The PDK used here is ASAP7 with modified .lib files: the timing, capacitance and power values were changed, while the .lef, .gds and wire RC files are unchanged. All results below are for the modified .lib, and differ from what the original PDK gives.

<file path="src/rtl/fifo_word_unpacker.sv">
// fifo_word_unpacker: splits 32-bit words (1..4 valid bytes, LSB first) into
// single-byte writes for an 8-bit FIFO, honouring the FIFO full flag. Keeps a
// running count of written bytes and pulses err_len on malformed lengths.
module fifo_word_unpacker #(
    parameter int CNT_W = 16
) (
    input  logic             clk,
    input  logic             rst,
    input  logic [31:0]      in_data,
    input  logic [2:0]       in_nbytes,
    input  logic             in_valid,
    output logic             in_ready,
    input  logic             fifo_full,
    output logic             fifo_wn,
    output logic [7:0]       fifo_din,
    output logic             err_len,
    output logic [CNT_W-1:0] bytes_written
);

    typedef enum logic {
        IDLE = 1'b0,
        SEND = 1'b1
    } state_t;

    state_t             state_q, state_d;
    logic [31:0]        shreg_q, shreg_d;
    logic [2:0]         remain_q, remain_d;
    logic               err_q, err_d;
    logic [CNT_W-1:0]   cnt_q, cnt_d;
    logic               accept;

    // Lengths above 4 are clamped to a full word; zero means nothing to send.
    function automatic logic [2:0] eff_len(input logic [2:0] n);
        logic [2:0] r;
        case (n)
            3'd0:                      r = 3'd0;
            3'd1, 3'd2, 3'd3, 3'd4:    r = n;
            default:                   r = 3'd4;
        endcase
        return r;
    endfunction

    // A length is malformed when it is zero or exceeds four bytes.
    function automatic logic len_illegal(input logic [2:0] n);
        return (n == 3'd0) || (n > 3'd4);
    endfunction

    // Handshake and write strobes; ready early on the last byte allows back-to-back words.
    always_comb begin
        fifo_wn  = (state_q == SEND) && !fifo_full;
        in_ready = (state_q == IDLE) ||
                   ((state_q == SEND) && (remain_q == 3'd1) && !fifo_full);
        accept   = in_valid && in_ready;
        fifo_din = shreg_q[7:0];
        err_len  = err_q;
        bytes_written = cnt_q;
    end

    // Next-state: drain one byte per write, and a new word overrides the drain on accept.
    always_comb begin
        state_d  = state_q;
        shreg_d  = shreg_q;
        remain_d = remain_q;
        cnt_d    = cnt_q;
        err_d    = 1'b0;

        if (fifo_wn) begin
            shreg_d  = shreg_q >> 8;
            remain_d = remain_q - 3'd1;
            cnt_d    = cnt_q + CNT_W'(1);
            if (remain_q == 3'd1) begin
                state_d = IDLE;
            end
        end

        if (accept) begin
            shreg_d  = in_data;
            remain_d = eff_len(in_nbytes);
            err_d    = len_illegal(in_nbytes);
            state_d  = (eff_len(in_nbytes) == 3'd0) ? IDLE : SEND;
        end
    end

    // State register; reset drops any partially sent word.
    always_ff @(posedge clk) begin
        if (rst) begin
            state_q  <= IDLE;
            shreg_q  <= '0;
            remain_q <= '0;
            err_q    <= 1'b0;
            cnt_q    <= '0;
        end else begin
            state_q  <= state_d;
            shreg_q  <= shreg_d;
            remain_q <= remain_d;
            err_q    <= err_d;
            cnt_q    <= cnt_d;
        end
    end

endmodule

</file>
<file path="config.mk">
export PLATFORM = asap7
export DESIGN_NAME = fifo_word_unpacker
export DESIGN_NICKNAME = d
export VERILOG_FILES = /design/src/rtl/fifo_word_unpacker.sv
export SDC_FILE = /design/constraint.sdc
export NUM_CORES = 1
export LEC_CHECK = 0
export CAP_MARGIN = 20
export CELL_PAD_IN_SITES_DETAIL_PLACEMENT = 0
export CELL_PAD_IN_SITES_GLOBAL_PLACEMENT = 1
export CORE_ASPECT_RATIO = 1.2
export CORE_UTILIZATION = 43
export CORNER = TC
export DETAILED_ROUTE_END_ITERATION = 10
export DONT_BUFFER_PORTS = 1
export PLACE_DENSITY_LB_ADDON = 0.1
export SYNTH_ARGS = -nofsm -noshare
export SYNTH_HDL_FRONTEND = slang
export SYNTH_SLANG_ARGS = --single-unit
export TC_NLDM_LIB_FILES = /design/modified/asap7sc7p5t_AO_RVT_TT_nldm_211120.lib /design/modified/asap7sc7p5t_INVBUF_RVT_TT_nldm_220122.lib /design/modified/asap7sc7p5t_OA_RVT_TT_nldm_211120.lib /design/modified/asap7sc7p5t_SIMPLE_RVT_TT_nldm_211120.lib /design/modified/asap7sc7p5t_SEQ_RVT_TT_nldm_220123.lib
</file>
<file path="constraint.sdc">
# times in ps, capacitances in fF
create_clock -name clk -period 250 [get_ports clk]
set_input_delay 25 -clock clk [delete_from_list [all_inputs] [get_ports clk]]
set_output_delay 25 -clock clk [all_outputs]
set_load 1 [all_outputs]
</file>
<file path="asap7_excerpts/config.mk">
# From asap7/config.mk (excerpt)
# A value set with ?= is a default, which the design's own settings replace.
export DONT_USE_CELLS          = *x1p*_ASAP7* *xp*_ASAP7*
export DONT_USE_CELLS          += SDF* ICG*
export IO_PLACER_H             ?= M4
export IO_PLACER_V             ?= M5
export PLACE_DENSITY ?= 0.60
export MIN_ROUTING_LAYER       ?= M2
export MIN_CLK_ROUTING_LAYER   ?= M4
export MAX_ROUTING_LAYER       ?= M7
</file>
<file path="asap7_excerpts/tech.lef">
# From asap7/lef/asap7_tech_1x_201209.lef (excerpt)
LAYER M2
  TYPE ROUTING ;
  DIRECTION HORIZONTAL ;
  WIDTH 0.018 ;
  PITCH 0.045 0.036 ;
END M2
LAYER M3
  TYPE ROUTING ;
  DIRECTION VERTICAL ;
  PITCH 0.036 ;
  WIDTH 0.018 ;
END M3
LAYER M4
  TYPE ROUTING ;
  DIRECTION HORIZONTAL ;
  PITCH 0.048 ;
  WIDTH 0.024 ;
END M4
LAYER M5
  TYPE ROUTING ;
  DIRECTION VERTICAL ;
  PITCH 0.048 ;
  WIDTH 0.024 ;
END M5
LAYER M6
  TYPE ROUTING ;
  DIRECTION HORIZONTAL ;
  PITCH 0.064 ;
  WIDTH 0.032 ;
END M6
LAYER M7
  TYPE ROUTING ;
  DIRECTION VERTICAL ;
  PITCH 0.064 ;
  WIDTH 0.032 ;
  TYPE ROUTING ;
  DIRECTION VERTICAL ;
END M7
# From asap7/lef/asap7sc7p5t_28_R_1x_220121a.lef (excerpt)
SITE asap7sc7p5t
  CLASS CORE ;
  SIZE 0.054 BY 0.270 ;
END asap7sc7p5t
</file>
<file path="asap7_excerpts/setRC.tcl">
# From asap7/setRC.tcl (excerpt)
# kohm/um and fF/um, for estimates until the routed wires are extracted.
set_layer_rc -layer M2 -resistance 4.62311E-02 -capacitance 1.84542E-01
set_layer_rc -layer M3 -resistance 3.63251E-02 -capacitance 1.53955E-01
set_layer_rc -layer M4 -resistance 2.03083E-02 -capacitance 1.89434E-01
set_layer_rc -layer M5 -resistance 1.93005E-02 -capacitance 1.71593E-01
set_layer_rc -layer M6 -resistance 1.18619E-02 -capacitance 1.76146E-01
set_layer_rc -layer M7 -resistance 1.25311E-02 -capacitance 1.47030E-01
set_wire_rc -signal -resistance 3.23151E-02 -capacitance 1.73323E-01
set_wire_rc -clock -resistance 5.13971E-02 -capacitance 1.44549E-01
</file>
<file path="asap7_excerpts/modified/cells.lib">
/* modified .lib (not the original values) */
/* An excerpt, not the whole library; the values are the modified ones that the flow read. It holds,
   for a selection of cell families, the type with the most instances after synthesis (run 1). It
   also covers part of the worst setup path after layout (run 1). Delay tables are given for some
   arcs of that path, cut to the rows and columns near its slews and loads. Where several tables fit
   an arc's edges, the slowest sets its delay; tables that set no delay on this path are left out.
   The other tables are samples, cut to their first index points. Units and nominal conditions, the
   same in each file, are given once. Other cells, attributes and tables are omitted. */
/* /design/modified/asap7sc7p5t_AO_RVT_TT_nldm_211120.lib (modified) */
library (asap7sc7p5t_AO_RVT_TT_nldm_211120) {
  delay_model : table_lookup;
  capacitive_load_unit (1,ff);
  leakage_power_unit : "1pW";
  time_unit : "1ps";
  voltage_unit : "1V";
  input_threshold_pct_fall : 50;
  input_threshold_pct_rise : 50;
  nom_voltage : 0.7;
  output_threshold_pct_fall : 50;
  output_threshold_pct_rise : 50;
  slew_lower_threshold_pct_fall : 10;
  slew_lower_threshold_pct_rise : 10;
  slew_upper_threshold_pct_fall : 90;
  slew_upper_threshold_pct_rise : 90;
  lu_table_template (delay_template_7x7_x1) {
    variable_1 : input_net_transition;
    variable_2 : total_output_net_capacitance;
  }
  cell (AO32x1_ASAP7_75t_R) {
    area : 0.11664;
    leakage_power () {
      value : 184.369;
    }
    pin (Y) {
      direction : output;
      function : "(A1 * A2 * A3) + (B1 * B2)";
      timing () {
        related_pin : "A1";
        timing_sense : positive_unate;
        timing_type : combinational;
        cell_rise (delay_template_7x7_x1) {
          index_1 ("5, 10");
          index_2 ("0.72, 1.44, 2.88");
          values ( \
            "20.3372, 23.7102, 29.62", \
            "21.5258, 24.9481, 30.8556" \
          );
        }
      }
    }
    pin (A1) {
      direction : input;
      capacitance : 0.361727;
      rise_capacitance : 0.358928;
      fall_capacitance : 0.361727;
    }
    pin (A2) {
      direction : input;
      capacitance : 0.300148;
      rise_capacitance : 0.300148;
      fall_capacitance : 0.297491;
    }
    pin (A3) {
      direction : input;
      capacitance : 0.335035;
      rise_capacitance : 0.335035;
      fall_capacitance : 0.331957;
    }
    pin (B1) {
      direction : input;
      capacitance : 0.318997;
      rise_capacitance : 0.318997;
      fall_capacitance : 0.318987;
    }
    pin (B2) {
      direction : input;
      capacitance : 0.288816;
      rise_capacitance : 0.288816;
      fall_capacitance : 0.284741;
    }
  }
}
/* /design/modified/asap7sc7p5t_INVBUF_RVT_TT_nldm_220122.lib (modified) */
library (asap7sc7p5t_INVBUF_RVT_TT_nldm_211120) {
  lu_table_template (delay_template_7x7_x1) {
    variable_1 : input_net_transition;
    variable_2 : total_output_net_capacitance;
  }
  power_lut_template (power_template_7x7_x1) {
    variable_1 : input_transition_time;
    variable_2 : total_output_net_capacitance;
  }
  cell (BUFx2_ASAP7_75t_R) {
    area : 0.0729;
    leakage_power () {
      value : 222.374;
    }
    pin (Y) {
      direction : output;
      function : "A";
      timing () {
        related_pin : "A";
        timing_sense : positive_unate;
        timing_type : combinational;
        cell_rise (delay_template_7x7_x1) {
          index_1 ("5, 10");
          index_2 ("1.44, 2.88");
          values ( \
            "20.2241, 24.1837", \
            "22.3471, 26.2235" \
          );
        }
      }
      internal_power () {
        related_pin : "A";
        rise_power (power_template_7x7_x1) {
          index_1 ("5, 10, 20");
          index_2 ("1.44, 2.88, 5.76");
          values ( \
            "0.179007, 0.187567, 0.195297", \
            "0.175252, 0.183102, 0.191856", \
            "0.167438, 0.172449, 0.178069" \
          );
        }
      }
    }
    pin (A) {
      direction : input;
      capacitance : 0.475508;
      rise_capacitance : 0.475508;
      fall_capacitance : 0.475465;
    }
  }
  cell (INVx1_ASAP7_75t_R) {
    area : 0.04374;
    leakage_power () {
      value : 82.3657;
    }
    pin (Y) {
      direction : output;
      function : "!A";
      timing () {
        related_pin : "A";
        timing_sense : negative_unate;
        timing_type : combinational;
        cell_rise (delay_template_7x7_x1) {
          index_1 ("5, 10");
          index_2 ("0.72, 1.44");
          values ( \
            "7.45972, 10.6286", \
            "9.39531, 12.5452" \
          );
        }
      }
    }
    pin (A) {
      direction : input;
      capacitance : 0.471145;
      rise_capacitance : 0.471145;
      fall_capacitance : 0.470932;
    }
  }
}
/* /design/modified/asap7sc7p5t_OA_RVT_TT_nldm_211120.lib (modified) */
library (asap7sc7p5t_OA_RVT_TT_nldm_211120) {
  lu_table_template (delay_template_7x7_x1) {
    variable_1 : input_net_transition;
    variable_2 : total_output_net_capacitance;
  }
  power_lut_template (power_template_7x7_x1) {
    variable_1 : input_transition_time;
    variable_2 : total_output_net_capacitance;
  }
  cell (OA211x2_ASAP7_75t_R) {
    area : 0.11664;
    leakage_power () {
      value : 251.929;
    }
    pin (Y) {
      direction : output;
      function : "(A1 * B * C) + (A2 * B * C)";
      timing () {
        related_pin : "A1";
        timing_sense : positive_unate;
        timing_type : combinational;
        cell_rise (delay_template_7x7_x1) {
          index_1 ("5, 10");
          index_2 ("1.44, 2.88");
          values ( \
            "16.6715, 19.3247", \
            "17.5644, 20.2209" \
          );
        }
      }
      internal_power () {
        related_pin : "C";
        when : "(!A1 * A2 * B)";
        rise_power (power_template_7x7_x1) {
          index_1 ("5, 10");
          index_2 ("1.44, 2.88");
          values ( \
            "0.271852, 0.280782", \
            "0.269005, 0.278135" \
          );
        }
      }
    }
    pin (A1) {
      direction : input;
      capacitance : 0.37095;
      rise_capacitance : 0.367173;
      fall_capacitance : 0.37095;
    }
    pin (A2) {
      direction : input;
      capacitance : 0.39285;
      rise_capacitance : 0.392655;
      fall_capacitance : 0.39285;
    }
    pin (B) {
      direction : input;
      capacitance : 0.299297;
      rise_capacitance : 0.299297;
      fall_capacitance : 0.294537;
    }
    pin (C) {
      direction : input;
      capacitance : 0.307385;
      rise_capacitance : 0.307385;
      fall_capacitance : 0.300851;
    }
  }
}
/* /design/modified/asap7sc7p5t_SIMPLE_RVT_TT_nldm_211120.lib (modified) */
library (asap7sc7p5t_SIMPLE_RVT_TT_nldm_211120) {
  lu_table_template (delay_template_7x7_x1) {
    variable_1 : input_net_transition;
    variable_2 : total_output_net_capacitance;
  }
  cell (AND2x2_ASAP7_75t_R) {
    area : 0.08748;
    leakage_power () {
      value : 340.014;
    }
    pin (Y) {
      direction : output;
      function : "(A * B)";
    }
    pin (A) {
      direction : input;
      capacitance : 0.434993;
      rise_capacitance : 0.434993;
      fall_capacitance : 0.423093;
    }
    pin (B) {
      direction : input;
      capacitance : 0.47369;
      rise_capacitance : 0.473422;
      fall_capacitance : 0.47369;
    }
  }
  cell (AND2x4_ASAP7_75t_R) {
    area : 0.1458;
    pin (Y) {
      direction : output;
      function : "(A * B)";
      timing () {
        related_pin : "B";
        timing_sense : positive_unate;
        timing_type : combinational;
        cell_rise (delay_template_7x7_x1) {
          index_1 ("10, 20, 40");
          index_2 ("2.88, 5.76, 11.52");
          values ( \
            "23.0039, 27.0854, 34.2462", \
            "26.6499, 30.7209, 37.8806", \
            "32.2308, 36.4037, 43.6782" \
          );
        }
      }
    }
    pin (A) {
      direction : input;
      capacitance : 0.920538;
      rise_capacitance : 0.920538;
      fall_capacitance : 0.900126;
    }
    pin (B) {
      direction : input;
      capacitance : 0.887775;
      rise_capacitance : 0.886905;
      fall_capacitance : 0.887775;
    }
  }
  cell (NAND2x1_ASAP7_75t_R) {
    area : 0.08748;
    leakage_power () {
      value : 215.316;
    }
    pin (Y) {
      direction : output;
      function : "(!A) + (!B)";
      timing () {
        related_pin : "A";
        timing_sense : negative_unate;
        timing_type : combinational;
        cell_rise (delay_template_7x7_x1) {
          index_1 ("5, 10");
          index_2 ("0.72, 1.44");
          values ( \
            "9.6507, 12.4074", \
            "11.246, 14.0932" \
          );
        }
      }
    }
    pin (A) {
      direction : input;
      capacitance : 0.910968;
      rise_capacitance : 0.910968;
      fall_capacitance : 0.877653;
    }
    pin (B) {
      direction : input;
      capacitance : 0.911105;
      rise_capacitance : 0.909736;
      fall_capacitance : 0.911105;
    }
  }
  cell (NOR2x1_ASAP7_75t_R) {
    area : 0.08748;
    leakage_power () {
      value : 151.816;
    }
    pin (Y) {
      direction : output;
      function : "(!A * !B)";
      timing () {
        related_pin : "A";
        timing_sense : negative_unate;
        timing_type : combinational;
        cell_rise (delay_template_7x7_x1) {
          index_1 ("5, 10, 20");
          index_2 ("0.72, 1.44");
          values ( \
            "6.45732, 8.40936", \
            "7.50346, 9.4709", \
            "9.16443, 11.3537" \
          );
        }
      }
    }
    pin (A) {
      direction : input;
      capacitance : 1.00136;
      rise_capacitance : 0.963743;
      fall_capacitance : 1.00136;
    }
    pin (B) {
      direction : input;
      capacitance : 1.01718;
      rise_capacitance : 1.01718;
      fall_capacitance : 1.01471;
    }
  }
  cell (OR2x2_ASAP7_75t_R) {
    area : 0.08748;
    leakage_power () {
      value : 223.777;
    }
    pin (Y) {
      direction : output;
      function : "(A) + (B)";
    }
    pin (A) {
      direction : input;
      capacitance : 0.506717;
      rise_capacitance : 0.495458;
      fall_capacitance : 0.506717;
    }
    pin (B) {
      direction : input;
      capacitance : 0.520764;
      rise_capacitance : 0.520764;
      fall_capacitance : 0.519559;
    }
  }
  cell (OR5x1_ASAP7_75t_R) {
    area : 0.11664;
    pin (Y) {
      direction : output;
      function : "(A) + (B) + (C) + (D) + (E)";
      timing () {
        related_pin : "A";
        timing_sense : positive_unate;
        timing_type : combinational;
        cell_fall (delay_template_7x7_x1) {
          index_1 ("10, 20, 40, 80");
          index_2 ("1.44, 2.88, 5.76");
          values ( \
            "38.34, 44.9555, 55.7586", \
            "40.2306, 46.837, 57.6386", \
            "44.9883, 51.5729, 62.5296", \
            "53.4354, 60.1596, 71.1361" \
          );
        }
      }
      timing () {
        related_pin : "E";
        timing_sense : positive_unate;
        timing_type : combinational;
        cell_fall (delay_template_7x7_x1) {
          index_1 ("5, 10, 20");
          index_2 ("0.72, 1.44");
          values ( \
            "41.3397, 45.4871", \
            "42.3424, 46.4564", \
            "44.0575, 48.1762" \
          );
        }
      }
    }
    pin (A) {
      direction : input;
      capacitance : 0.516661;
      rise_capacitance : 0.516661;
      fall_capacitance : 0.515297;
    }
    pin (B) {
      direction : input;
      capacitance : 0.469667;
      rise_capacitance : 0.458156;
      fall_capacitance : 0.469667;
    }
    pin (C) {
      direction : input;
      capacitance : 0.468006;
      rise_capacitance : 0.456165;
      fall_capacitance : 0.468006;
    }
    pin (D) {
      direction : input;
      capacitance : 0.468636;
      rise_capacitance : 0.457041;
      fall_capacitance : 0.468636;
    }
    pin (E) {
      direction : input;
      capacitance : 0.505944;
      rise_capacitance : 0.493509;
      fall_capacitance : 0.505944;
    }
  }
  cell (OR5x2_ASAP7_75t_R) {
    area : 0.13122;
    pin (Y) {
      direction : output;
      function : "(A) + (B) + (C) + (D) + (E)";
      timing () {
        related_pin : "D";
        timing_sense : positive_unate;
        timing_type : combinational;
        cell_fall (delay_template_7x7_x1) {
          index_1 ("10, 20, 40");
          index_2 ("2.88, 5.76");
          values ( \
            "55.7948, 63.189", \
            "57.6597, 65.0232", \
            "60.8399, 68.26" \
          );
        }
      }
    }
    pin (A) {
      direction : input;
      capacitance : 0.517105;
      rise_capacitance : 0.517105;
      fall_capacitance : 0.514961;
    }
    pin (B) {
      direction : input;
      capacitance : 0.469478;
      rise_capacitance : 0.457891;
      fall_capacitance : 0.469478;
    }
    pin (C) {
      direction : input;
      capacitance : 0.467634;
      rise_capacitance : 0.455843;
      fall_capacitance : 0.467634;
    }
    pin (D) {
      direction : input;
      capacitance : 0.469152;
      rise_capacitance : 0.456559;
      fall_capacitance : 0.469152;
    }
    pin (E) {
      direction : input;
      capacitance : 0.506193;
      rise_capacitance : 0.492703;
      fall_capacitance : 0.506193;
    }
  }
  cell (XNOR2x1_ASAP7_75t_R) {
    area : 0.17496;
    pin (Y) {
      direction : output;
      function : "(A * B) + (!A * !B)";
      timing () {
        related_pin : "B";
        timing_sense : negative_unate;
        timing_type : combinational;
        when : "!A";
        cell_rise (delay_template_7x7_x1) {
          index_1 ("10, 20, 40, 80");
          index_2 ("0.72, 1.44");
          values ( \
            "10.0074, 12.5526", \
            "12.1567, 14.8759", \
            "15.2647, 18.4943", \
            "19.7023, 23.747" \
          );
        }
      }
    }
    pin (A) {
      direction : input;
      capacitance : 1.26123;
      rise_capacitance : 1.23368;
      fall_capacitance : 1.26123;
    }
    pin (B) {
      direction : input;
      capacitance : 1.25857;
      rise_capacitance : 1.24952;
      fall_capacitance : 1.25857;
    }
  }
  cell (XNOR2x2_ASAP7_75t_R) {
    area : 0.16038;
    leakage_power () {
      value : 383.19;
    }
    pin (Y) {
      direction : output;
      function : "(A * B) + (!A * !B)";
    }
    pin (A) {
      direction : input;
      capacitance : 0.807304;
      rise_capacitance : 0.803766;
      fall_capacitance : 0.807304;
    }
    pin (B) {
      direction : input;
      capacitance : 0.780489;
      rise_capacitance : 0.780489;
      fall_capacitance : 0.693689;
    }
  }
}
/* /design/modified/asap7sc7p5t_SEQ_RVT_TT_nldm_220123.lib (modified) */
library (asap7sc7p5t_SEQ_RVT_TT_nldm_220123) {
  lu_table_template (delay_template_7x7) {
    variable_1 : input_net_transition;
    variable_2 : total_output_net_capacitance;
  }
  power_lut_template (passive_power_template_7x1) {
    variable_1 : input_transition_time;
  }
  cell (DFFHQNx1_ASAP7_75t_R) {
    area : 0.2916;
    leakage_power () {
      value : 379.066;
    }
    pin (QN) {
      direction : output;
      function : "IQN";
      timing () {
        related_pin : "CLK";
        timing_sense : non_unate;
        timing_type : rising_edge;
        cell_fall (delay_template_7x7) {
          index_1 ("40, 80, 160");
          index_2 ("0.72, 1.44, 2.88");
          values ( \
            "36.9892, 40.4375, 45.9242", \
            "42.0765, 45.5436, 51.0333", \
            "48.9857, 52.4299, 57.9174" \
          );
        }
      }
    }
    pin (CLK) {
      direction : input;
      capacitance : 0.398778;
      rise_capacitance : 0.398552;
      fall_capacitance : 0.398778;
      internal_power () {
        when : "(!D * !QN)";
        fall_power (passive_power_template_7x1) {
          index_1 ("5, 10");
          values ( \
            "1.00995, 1.00391" \
          );
        }
      }
    }
    pin (D) {
      direction : input;
      capacitance : 0.46941;
      rise_capacitance : 0.46941;
      fall_capacitance : 0.466793;
    }
    ff (IQN,IQNN) {
      clocked_on : "CLK";
      next_state : "!D";
    }
  }
}
</file>
Results with the modified .lib:
== Yosys cells after proc, flatten, opt, wreduce, memory -nomap -nowiden ==
Index checks and enable logic that the tools add are counted.

* Input bits: 39
* Output and inout bits: 27
* Word-level logic and storage cells: 39
* Flip-flop bits (word level): 53

* Mux-type cells: 10
* Reduce and logical (&&, ||, !) cells: 14
* Bitwise gates (word level): 2
* Order comparisons: 1
* Add/subtract/negate cells: 2
* Equality and inequality tests: 5

{| class="wikitable"
|+ Operators with widths
! kind !! number
|-
| two-way mux 32 bit || 2
|-
| adder 16 x 1 -> 16 bit (second input constant) || 1
|-
| two-way mux 3 bit || 3
|-
| == test 3 x 1 -> 1 bit (second input constant) || 2
|-
| == test 3 x 2 -> 1 bit (second input constant) || 2
|-
| logical NOT 3 bit || 2
|-
| case mux 3 bit (2 select lines) || 1
|-
| logical AND 1 bit || 4
|-
| two-way mux 1 bit || 4
|-
| nonzero test 2 bit || 2
|-
| OR reduction 4 bit || 1
|-
| == test 3 bit (second input constant) || 1
|-
| > comparator 3 bit (second input constant) || 1
|-
| subtractor 3 x 1 -> 3 bit (second input constant) || 1
|-
| logical OR 1 bit || 2
|-
| NOT 1 bit || 2
|-
| AND reduction 2 bit || 1
|-
| OR reduction 2 bit || 1
|-
| logical NOT 1 bit || 1
|}

== Logic depth before layout (Yosys ltp) ==
Gate-level depths: netlist (run 1).

* Depth after elaboration: 9
* Mapped depth: 8
* Depth with buffers taken out: 5

== Worst setup path after synthesis (run 1) ==
Ideal clock, no wire load.

* Path kind: reg-to-reg
* From: register state_q
* To: register cnt_q[15] (netlist: bytes_written[15])
* Data arrival time: 269.1 ps
* Library setup time: 11.0 ps
* Cell stages (with the launch flop): 8
* Path slack: -30.0 ps
* Required time: 239.0 ps
* Period minus slack after synthesis: 280.0 ps
* Path through: DFFHQNx1 > BUFx6f > OR5x1 > OR5x1 > BUFx6f > OR5x1 > XNOR2x1 > AND2x4

* Longest elaborated chain between the ends: 1

{| class="wikitable"
|+ RTL lines
! item !! line !! RTL
|-
| start, declared || 25 || <nowiki>state_t state_q, state_d;</nowiki>
|-
| start signal, assigned || 93 || <nowiki>state_q <= state_d;</nowiki>
|-
| logical AND 1 bit || 50 || <nowiki>fifo_wn = (state_q == SEND) && !fifo_full;</nowiki>
|-
| end signal, assigned || 97 || <nowiki>cnt_q <= cnt_d;</nowiki>
|-
| end, declared || 29 || <nowiki>logic [CNT_W-1:0] cnt_q, cnt_d;</nowiki>
|}

No other way between the ends.
A chain may end at the register's enable or synchronous reset.

== Worst setup path after layout (run 1) ==
Ends and elaborated chain as after synthesis.

== The excerpt's cells in the synthesized netlist (run 1) ==
{| class="wikitable"
|+ Instances and area
! cell type !! number !! area (µm²)
|-
| BUFx2 || 60 || 4.374
|-
| INVx1 || 55 || 2.406
|-
| DFFHQNx1 || 53 || 15.455
|-
| NAND2x1 || 37 || 3.237
|-
| OA211x2 || 28 || 3.266
|-
| AND2x2 || 26 || 2.274
|-
| AO32x1 || 8 || 0.933
|-
| OR2x2 || 8 || 0.700
|-
| XNOR2x2 || 3 || 0.481
|-
| OR5x1 || 3 || 0.350
|-
| XNOR2x1 || 1 || 0.175
|-
| AND2x4 || 1 || 0.146
|-
| NOR2x1 || 1 || 0.087
|-
| types not in the excerpt (9) || 61 || 6.109
|-
| total || 345 || 39.993
|}

== Slew, load and delay along the final worst setup path (run 1) ==
Extracted parasitics: loads include the wires, and delays are computed at the effective capacitance, not at the whole load.

* Path kind: reg-to-reg
* Clock arrival at the launching flip-flop: 65.1 ps

{| class="wikitable"
|+ Arc by arc
! cell type !! arc !! edges !! input wire delay (ps) !! input slew (ps) !! load (fF) !! arc delay (ps) !! output arrival (ps)
|-
| DFFHQNx1 || CLK->QN || rise->fall || 0.0 || 45.7 || 1.27 || 40.3 || 105.4
|-
| OR5x1 || E->Y || fall->fall || 0.1 || 15.5 || 1.23 || 46.2 || 151.7
|-
| OR5x2 || D->Y || fall->fall || 0.1 || 18.2 || 5.67 || 63.7 || 215.5
|-
| OR5x1 || A->Y || fall->fall || 1.7 || 34.2 || 2.25 || 47.3 || 264.4
|-
| XNOR2x1 || B->Y || fall->rise || 0.1 || 25.3 || 0.97 || 13.9 || 278.4
|-
| AND2x4 || B->Y || rise->rise || 0.1 || 16.5 || 0.51 || 22.0 || 300.5
|}

* Data arrival time: 300.6 ps
* Required time: 308.9 ps
* Path slack: 8.3 ps

Results with the modified .lib:
==> out/qor.csv, run 1 <==
metric;value;unit
outcome;finished, final reports clean;
synth_fa_ha_area_share;0;%
hold_slack;6.565;ps
worst_slew_pin_slew;97.21;ps
synth_cells;345;
cts_setup_buffers;0;
leakage;72.78;nW
hp-class;in2reg;
worstSetupPathType;reg2reg;
rsz0062_at_grt;yes;
dr.pass1.iters;4;
antenna_left;0;
grt_max_degree;50;
drive_above_1_share;51.03;%
grt_pass1_vias;2753;
synth.distinct_cells;22;
place_congestion;0.5081;
cts-root-buf;BUFx2;
cp_common_cell;OR5x1;
dr_wl_m4;60;um
dr.max_layer_used;M5;
insertedDiodeCount;0;
clock_sinks;53;
clockBufferDepth;2;
p_per_area;14920;nW/um2
postPlaceCellArea;38.36;um2
yosys.area.top_type;DFFHQNx1;
end_kind;flip-flop;
nNetsFinal;426;
core;89.75;um2
slowest_delay;64;ps
synth-compound-area-share;19.91;%
grt.overflow.total;0;
async_flop_share;0;%
clkTransAtPathRegs;48;ps
insertion_delay;67;ps
stdcell_area;45.43;um2
swShare;16.35;%
fin_crit;241.7;ps
grt_first_pass_wirelength;1.191;mm
syn_area_per_cell;0.1159;um2
synth_nets;384;
wl;731;um
rows;38;
synth_top_area_share;38.64;%
total_power;0.6777;mW
cp.arrival;301;ps
drc_errors;0;
fmax;4137;MHz
ios;66;
final-max-slew-violation-count;0;
die_height;12.56;um
peakVddDrop;0.003464;V
wl_per_cell;1.575;um
ys_seq_area_share;38.64;%
synth_xor_area_share;1.641;%
setup_violations;0;
path_cells;OR5x1 > OR5x2 > OR5x1 > XNOR2x1 > AND2x4;
synth_area_leaders;DFFHQNx1 39%, BUFx2 11%, OA211x2 8.2%;
clock_skew;5.317;ps
die_x;10.80;um
drt_iter0_markers;45;
seqPwrFrac;70.4;%
layout_commonest_cell;BUFx2;
slew_headroom;69.62;%
dr_total_vias;2687;
maxCapViolCount;0;
p_switching;0.1108;mW
clkPwrFrac;13.5;%
die-area;135.7;um2
fillers;508;
cts_buffers;5;
wl_m2;301;um
worstPathRequired;309;ps
cp_slowest_cell;OR5x2;
power_frac_comb;16.1;%
syn2layout_area_growth;13.60;%
hold_violations;0;
viasPerCell;5.791;
syn_area;39.99;um2
start_util;44.56;%
htreeDepth;2;
cts_tree;built;
min_period_over_period;96.69;%
m3_length;332;um
synth-simple-area-share;22.13;%
startpoint_type;flip-flop;
synth-seq-cells;53;
gr-usage-all-layers;6.796;%
synth_top_flop_cell;DFFHQNx1;
mostFrequentLayoutCells;94 x BUFx2, 58 x INVx1, 53 x DFFHQNx1;
synth.yosys.warnings;1;
cp_max_fo;8;
fin_setup_tns;0;ps
synth_comb_area_leader;simple AND/OR/NAND/NOR gates;
port_buffers;0;
p_int;0.5668;mW
dp_hpwl;465.7;um
[critical path: cells and delay by family, from the launching register on]
family / cells / cell delay, ps
AND/OR/NAND/NOR: 4 / 179
flip-flops: 1 / 40
XOR/XNOR: 1 / 14
[sequential cells by signal, indices dropped and copies added (netlist names)]
name and flops:
remain_q 3, shreg_q 32, state_q 1, err_len 1, bytes_written 16
[cell families (layout without fill, tap and decap cells)]
family / count (synthesis) / in the layout
XOR/XNOR: 4 / 4
AND/OR/NAND/NOR: 99 / 99
flip-flops: 53 / 53
AO/OA/AOI/OAI: 72 / 72
buffers and inverters: 117 / 160
[synth_stat cells (2+ instances only)]
master    number
OR2x2          8
OA21x2        28
AND2x2        26
DFFHQNx1      53
OR4x1          2
OR3x1          6
NAND2x1       37
AO32x1         8
BUFx6f         2
XNOR2x2        3
OR5x1          3
INVx1         55
OA211x2       28
OAI21x1        3
AND3x1        14
AOI21x1        4
BUFx2         60
[power groups by stage]
stage	Clock (mW)	Combinational, mW	Sequential (mW)
2_1_floorplan	0	0.0949	0.497
3_3_place_gp	0	0.0833	0.498
3_5_place_dp	0	0.0834	0.498
4_1_cts	0.0957	0.109	0.477
5_1_grt	0.101	0.115	0.478
6_report	0.0918	0.109	0.477
[path summary, 6_finish.rpt]
| kind | endpoint | cells after the start | startpoint | slack [ps] |
|---|---|---|---|---|
| max | bytes_written[15] | 5 | state_q | 8 |
| min | shreg_q[29] | 3 | fifo_full | 7 |
| max reg2reg | bytes_written[15] | 5 | state_q | 8 |
| min reg2reg | bytes_written[14] | 1 | bytes_written[14] | 36 |
[area by class of cell]
cell class / instances / area, um2 / area share, %
Multi-Input combinational cell: 175 / 17.50 / 38.51
Sequential cell: 53 / 15.45 / 34.02
Timing Repair Buffer: 97 / 7.363 / 16.21
Inverter: 55 / 2.406 / 5.295
Tap cell: 76 / 2.216 / 4.878
Clock buffer: 5 / 0.3645 / 0.8023
Clock inverter: 3 / 0.1312 / 0.2888
[stage by stage]
step / setup WS, ps / std cells / util (%)
3_5_place_dp: 8.302 / 367 / 42.74
4_1_cts: 3.471 / 463 / 50.44
5_1_grt: -1.403 / 464 / 50.62
3_3_place_gp: 10.50 / 367 / 42.74
6_report: 8.283 / 464 / 50.62
2_1_floorplan: -22.16 / 345 / -
[routing by layer]
metal  global-route usage (%)  up-vias
M7                          0        -
M6                          0        0
M5                      2.813        0
M4                      2.965       38
M3                      13.32      110
M2                      14.24     1388
M1                          -     1151
[timing repair]
item / CTS / global route
hold buffers: 88 / 1
endpoints found under the hold margin: 40 / 1
resized for setup: 0 / 3
endpoints found under the setup margin: 0 / 3
(Power assumes the default switching activity.)
==> run 2, diff against run 1 <==
Settings changed: ABC_AREA set to 1, CORE_UTILIZATION 43 to 44.
Results with the modified .lib:
==> out/qor.csv, run 2 <==
metric;value;unit;change
synth.distinct_cells;24;;+9.1%
postPlaceCellArea;44.41;um2;+16%
place_congestion;0.5324;;+4.8%
synth_area_leaders;DFFHQNx1 34%, OAI21x1 16%, NOR2x1 9.1%;;
cts-root-buf;BUFx4;;
dp_hpwl;511.7;um;+9.9%
viasPerCell;5.562;;-4.0%
dr_wl_m4;65;um;+8.3%
hold_violations;0;;unchanged
drc_errors;0;;unchanged
whs_endpoint;state_q;;
die_x;11.23;um;+3.9%
final-max-slew-violation-count;0;;unchanged
seqPwrFrac;64.1;%;-6.3 points
grt_first_pass_wirelength;1.301;mm;+9.2%
clockBufferDepth;2;;unchanged
r2r_setup_slack;12;ps;+4 ps
outcome;finished, final reports clean;;
synthTopCellsByCount;72 x INVx1, 60 x OAI21x1, 53 x DFFHQNx1, 47 x NOR2x1, 46 x NAND2x1;;
dr_total_vias;3059;;+14%
worstSetupPathType;reg2reg;;
port_buffers;0;;unchanged
synth-seq-cells;53;;unchanged
layout_commonest_cell;BUFx2;;
r2r-end;shreg_q[23];;
cp_max_fo;32;;+24
holdPathStages;6;;+3
wl_per_cell;1.440;um;-8.6%
mostFrequentLayoutCells;110 x BUFx2, 73 x INVx1, 60 x OAI21x1;;
fin_setup_tns;0;ps;unchanged
synth_cells;379;;+9.9%
clock_skew;3.473;ps;-1.844 ps
path_cells;NOR2x1 > INVx2 > NOR2x1 > OAI21x1 > BUFx6f > OAI21x1 > OAI21x1 > BUFx2 > AOI21x1 > BUFx2;;
drive_above_1_share;29.36;%;-22 points
stdcell_area;53.33;um2;+17%
syn_area;44.97;um2;+12%
slew_headroom;42.06;%;-28 points
core;99.14;um2;+10%
maxCapViolCount;0;;unchanged
insertion_delay;69;ps;+2 ps
power_frac_comb;19.3;%;+3.2 points
clkTransAtPathRegs;31;ps;-18 ps
dr.pass1.iters;2;;-2
worst_r2r_path_depth;10;;+5
cp_common_cell;OAI21x1;;
synth_most_common_cell;INVx1;;
min_period_over_period;95.03;%;-1.7 points
fin_crit;237.6;ps;-4.146 ps
ys_seq_area_share;34.37;%;-4.3 points
largest_reg_flops;32;;unchanged
hp-class;in2reg;;
leakage;69.95;nW;-3.9%
syn_area_per_cell;0.1186;um2;+2.3%
grt.overflow.total;0;;unchanged
fmax;4209;MHz;+1.7%
wl;792;um;+8.3%
clkPwrFrac;16.6;%;+3.1 points
grt_pass1_vias;3028;;+10%
start_util;45.35;%;+0.79 points
ios;66;;unchanged
nNetsFinal;508;;+19%
p_per_area;14250;nW/um2;-4.5%
startpoint_type;flip-flop;;
p_switching;0.1495;mW;+35%
m3_length;368;um;+11%
cts_buffers;5;;unchanged
peakVddDrop;0.003844;V;+11%
yosys.area.top_type;DFFHQNx1;;
synth_nets;418;;+8.9%
reg2reg_from;remain_q[0];;
drt_iter0_markers;19;;-58%
cp_slowest_cell;BUFx6f;;
synth_top_flop_cell;DFFHQNx1;;
gr-usage-all-layers;6.803;%;+0.0070 points
cts_setup_buffers;0;;unchanged
clock_sinks;53;;unchanged
worstPathRequired;317;ps;+8 ps
synth.yosys.warnings;1;;unchanged
end_kind;flip-flop;;
insertedDiodeCount;0;;unchanged
synth_top_area_share;34.37;%;-4.3 points
grt_max_degree;33;;-34%
cts_tree;built;;
hold_start;fifo_full;;
cp.arrival;304;ps;+4 ps
async_flop_share;0;%;unchanged
htreeDepth;2;;unchanged
largest-register;shreg_q;;
swShare;19.67;%;+3.3 points
syn2layout_area_growth;18.61;%;
worst_slew_pin_slew;185.4;ps;+88.19 ps
rsz0062_at_grt;no;;
die-area;146.8;um2;+8.2%
fillers;593;;+17%
setup_violations;0;;unchanged
antenna_left;0;;unchanged
wl_m2;317;um;+5.3%
slowest_delay;50;ps;-14 ps
die_height;13.07;um;+4.1%
p_int;0.6106;mW;+7.7%
rows;40;;+5.3%
==> run 2: cell types whose count changed in the layout (fill, tap and decap cells not counted), sizes merged, moves of 10 or more <==
| cell | delta |
|---|---|
| NAND2 | +11 |
| BUF | +16 |
| OAI21 | +57 |
| AND3 | -12 |
| INV | +21 |
| OA211 | -27 |
| OA21 | -21 |
| AO21 | +10 |
| AOI21 | +27 |
| NOR2 | +48 |
| AND2 | -26 |
==> run 2: stage by stage <==
stage                     power [mW]  setup slack [ps]  hold WS (ps)  instances  util, %
after detailed placement      0.6090             47.57         27.20        431    44.79
final                         0.7602             12.43         2.162        550    53.79
after global placement        0.6089             49.03         27.59        431    44.79
after CTS                     0.7618             9.965        -9.784        540    53.04
after global routing          0.7797            0.2479       0.08762        550    53.79
after floorplan               0.6197             80.65         28.56        379        -
==> run 2: final cells by class <==
type                    count  area (um2)  share of cell area (%)
clock inverters             2      0.1312                  0.2460
inverters                  77       3.455                   6.479
repair buffers            112       8.311                   15.58
well taps                  80       2.333                   4.374
flip-flops and latches     53       15.45                   28.98
clock buffers               6      0.6853                   1.285
multi-input cells         220       22.96                   43.06
==> run 2: logic make-up (layout without fill, tap and decap cells) <==
logic type                count (synthesis)  in the layout  share of synthesized area (%)
and+or+nand+nor                         105            106                          21.79
buffers and inverters                   107            197                          14.75
xor gates and xnor gates                  2              2                         0.7134
DFF                                      53             53                          34.37
AOI/OAI and AO/OA                       112            112                          28.37
==> run 2: power groups by stage <==
stage | Combinational, mW | Clock (mW) | Sequential (mW)
after detailed placement | 0.103 | 0 | 0.506
final | 0.147 | 0.126 | 0.487
after global placement | 0.103 | 0 | 0.506
after CTS | 0.144 | 0.130 | 0.487
after floorplan | 0.114 | 0 | 0.505
after global routing | 0.155 | 0.136 | 0.488
==> run 2: timing repair <==
item                                   CTS  global route
resized for setup                        0             0
setup endpoints to repair                0             6
hold buffers                           101             9
endpoints found under the hold margin   43            11
==> run 2: routing by layer <==
| layer | vias to the layer above | track usage [%] | share of wire [%] |
|---|---|---|---|
| M7 | - | 0 | 0 |
| M6 | 0 | 0 | 0 |
| M5 | 0 | 2.644 | 5.2 |
| M4 | 38 | 2.868 | 8.2 |
| M3 | 113 | 12.99 | 46 |
| M2 | 1575 | 14.86 | 40 |
| M1 | 1333 | - | - |
==> run 2: critical path: cells and delay by family, from the launching register on <==
kind	cells	cell delay (ps)
AOI/OAI and AO/OA	4	50
buffers and inverters	4	111
DFF	1	47
and+or+nand+nor	2	20
==> run 2: worst max-delay path by stage <==
stage / from / to / slack [ps] / cells past startpoint
5_1_grt: remain_q[0] / shreg_q[21] / 0.2 / 10
6_report: remain_q[0] / shreg_q[23] / 12 / 10
4_1_cts: state_q / remain_q[1] / 10 / 8
2_1_floorplan: state_q / bytes_written[3] / 81 / 8
3_3_place_gp: state_q / bytes_written[0] / 49 / 4
3_5_place_dp: state_q / bytes_written[0] / 48 / 4
==> run 3, diff against run 2 <==
Settings changed: BUFFER_PORTS_ARGS set to -buffer_cell BUFx4_ASAP7_75t_R, CORE_MARGIN set to 3, CORE_UTILIZATION 44 to 39, DONT_BUFFER_PORTS 1 to not set.
Results with the modified .lib:
==> out/qor.csv, run 3 (synthesis gave the netlist of run 2 again) <==
metric;value;unit;change
outcome;finished, final reports clean;;
leakage;78.38;nW;+12%
cts_tree;built;;
clkTransAtPathRegs;32;ps;+2 ps
grt_max_degree;27;;-18%
fin_setup_tns;0;ps;unchanged
r2r-end;shreg_q[25];;
stdcell_count;550;;unchanged
drc_errors;0;;unchanged
slowest_delay;51;ps;about the same
insertion_delay;69;ps;about the same
dr.pass1.iters;2;;unchanged
worst_slew_pin_slew;141.1;ps;-44.34 ps
clock_sinks;53;;unchanged
antenna_left;0;;unchanged
wl;880;um;+11%
ios;66;;unchanged
hold_violations;0;;unchanged
reg2reg_from;remain_q[0];;
cts_repair_resize_count;0;;unchanged
gr-usage-all-layers;4.003;%;-2.8 points
cts_buffers;5;;unchanged
r2r_setup_slack;30;ps;+18 ps
startpoint_type;flip-flop;;
stdcell_area;55.42;um2;+3.9%
dr_total_vias;2915;;-4.7%
holdPathStages;4;;-2
total_power;0.7858;mW;+3.4%
fmax;4383;MHz;+4.1%
layout_commonest_cell;INVx1;;
hp-class;in2reg;;
insertedDiodeCount;0;;unchanged
htreeDepth;2;;unchanged
grt_pass1_vias;2981;;-1.6%
path_buf_inv;1;;-3
whs_endpoint;shreg_q[27];;
end_kind;output port;;
clock_skew;4.048;ps;+0.5748 ps
die_height;17.76;um;+36%
rsz0062_at_grt;no;;
cp_max_fo;18;;-44%
hold_slack;3.700;ps;+1.538 ps
rows;42;;+5.0%
largest-register;shreg_q;;
drive_above_1_share;29.18;%;-0.18 points
place_congestion;0.5094;;-4.3%
largest_reg_flops;32;;unchanged
drt_iter0_markers;46;;+27
worstSetupPathType;reg2out;;
syn2layout_area_growth;23.25;%;
slew_headroom;55.92;%;+14 points
final-max-slew-violation-count;0;;unchanged
min_period_over_period;91.27;%;-3.8 points
cts_setup_buffers;0;;unchanged
path_cells;NOR2x2 > BUFx4;;
grt_first_pass_wirelength;1.466;mm;+13%
worstPathRequired;225;ps;-92 ps
cp.arrival;203;ps;-101 ps
port_buffers;65;;+65
die_x;15.80;um;+41%
critPathTopFamily;flip-flops;;
cts-root-buf;BUFx4;;
setup_violations;0;;unchanged
grt.overflow.total;0;;unchanged
nNetsFinal;504;;-0.79%
start_util;40.57;%;-4.8 points
dp_cells;503;;+17%
maxCapViolCount;0;;unchanged
p_per_area;14180;nW/um2;-0.52%
clockBufferDepth;2;;unchanged
peakVddDrop;0.004193;V;+9.1%
die-area;280.6;um2;+91%
cp_slowest_cell;DFFHQNx1;;
hold_start;in_data[27];;
mostFrequentLayoutCells;72 x INVx1, 70 x BUFx4, 60 x OAI21x1;;
postPlaceCellArea;51.48;um2;+16%
wl_per_cell;1.600;um;+11%
fin_crit;228.2;ps;-9.404 ps
dp_hpwl;692.2;um;+35%
core;110.8;um2;+12%
viasPerCell;5.300;;-4.7%
worst_r2r_path_depth;7;;-3
[run 3: cell types whose count changed in the layout (fill, tap and decap cells not counted)]
cell	before	now
BUFx2	110	39
BUFx4	5	70
BUFx3	0	2
BUFx16f	0	1
BUFx6f	2	3
INVx1	73	72
NOR2x1	48	47
[run 3: worst register-to-register path: cells and delay by family, from the launching register on]
family	cells	stage delay [ps]
DFF	1	48
and+or+nand+nor	3	66
buffers and inverters	2	63
AOI/OAI and AO/OA	2	41
[run 3: worst max-delay path by stage]
stage | start | end | slack (ps) | cells after the start
after floorplan | state_q | bytes_written[3] | 81 | 8
after global placement | fifo_full | shreg_q[26] | 30 | 8
after detailed placement | fifo_full | shreg_q[25] | 28 | 8
after CTS | state_q | fifo_wn | 19 | 2
after global routing | state_q | fifo_wn | 13 | 2
final | state_q | fifo_wn | 22 | 2
[run 3: layout make-up]
class | count | area [um2]
Multi-Input combinational cell | 219 | 22.88
Sequential cell | 53 | 15.45
Clock buffer | 7 | 1.006
Tap cell | 84 | 2.449
Fill cell | 642 | 55.42
Clock inverter | 1 | 0.08748
Timing Repair Buffer | 109 | 10.09
Inverter | 77 | 3.455
[run 3: through the flow]
step,utilization [%],worst slack [ps]
after CTS,49.87,18.72
after detailed placement,46.45,27.68
after global placement,46.45,30.34
after floorplan,-,80.65
after global routing,50.00,12.58
final,50.00,21.83
[run 3: power by group]
part	switching (mW)	internal, mW
Sequential	0.0103	0.477
Clock	0.0741	0.0812
Combinational	0.0643	0.0792
[run 3: metal layers]
layer | routed length [um] | GRT usage (%) | vias up
M6 | 0 | 0 | 0
M1 | - | - | 1324
M4 | 83 | 2.011 | 39
M7 | 0 | 0 | -
M2 | 370 | 9.038 | 1454
M3 | 353 | 6.664 | 98
M5 | 72 | 2.071 | 0
[run 3: what timing repair did]
item | in CTS | in global routing
hold buffers | 37 | 2
setup endpoints to repair | 0 | 0
hold endpoints to repair | 38 | 2
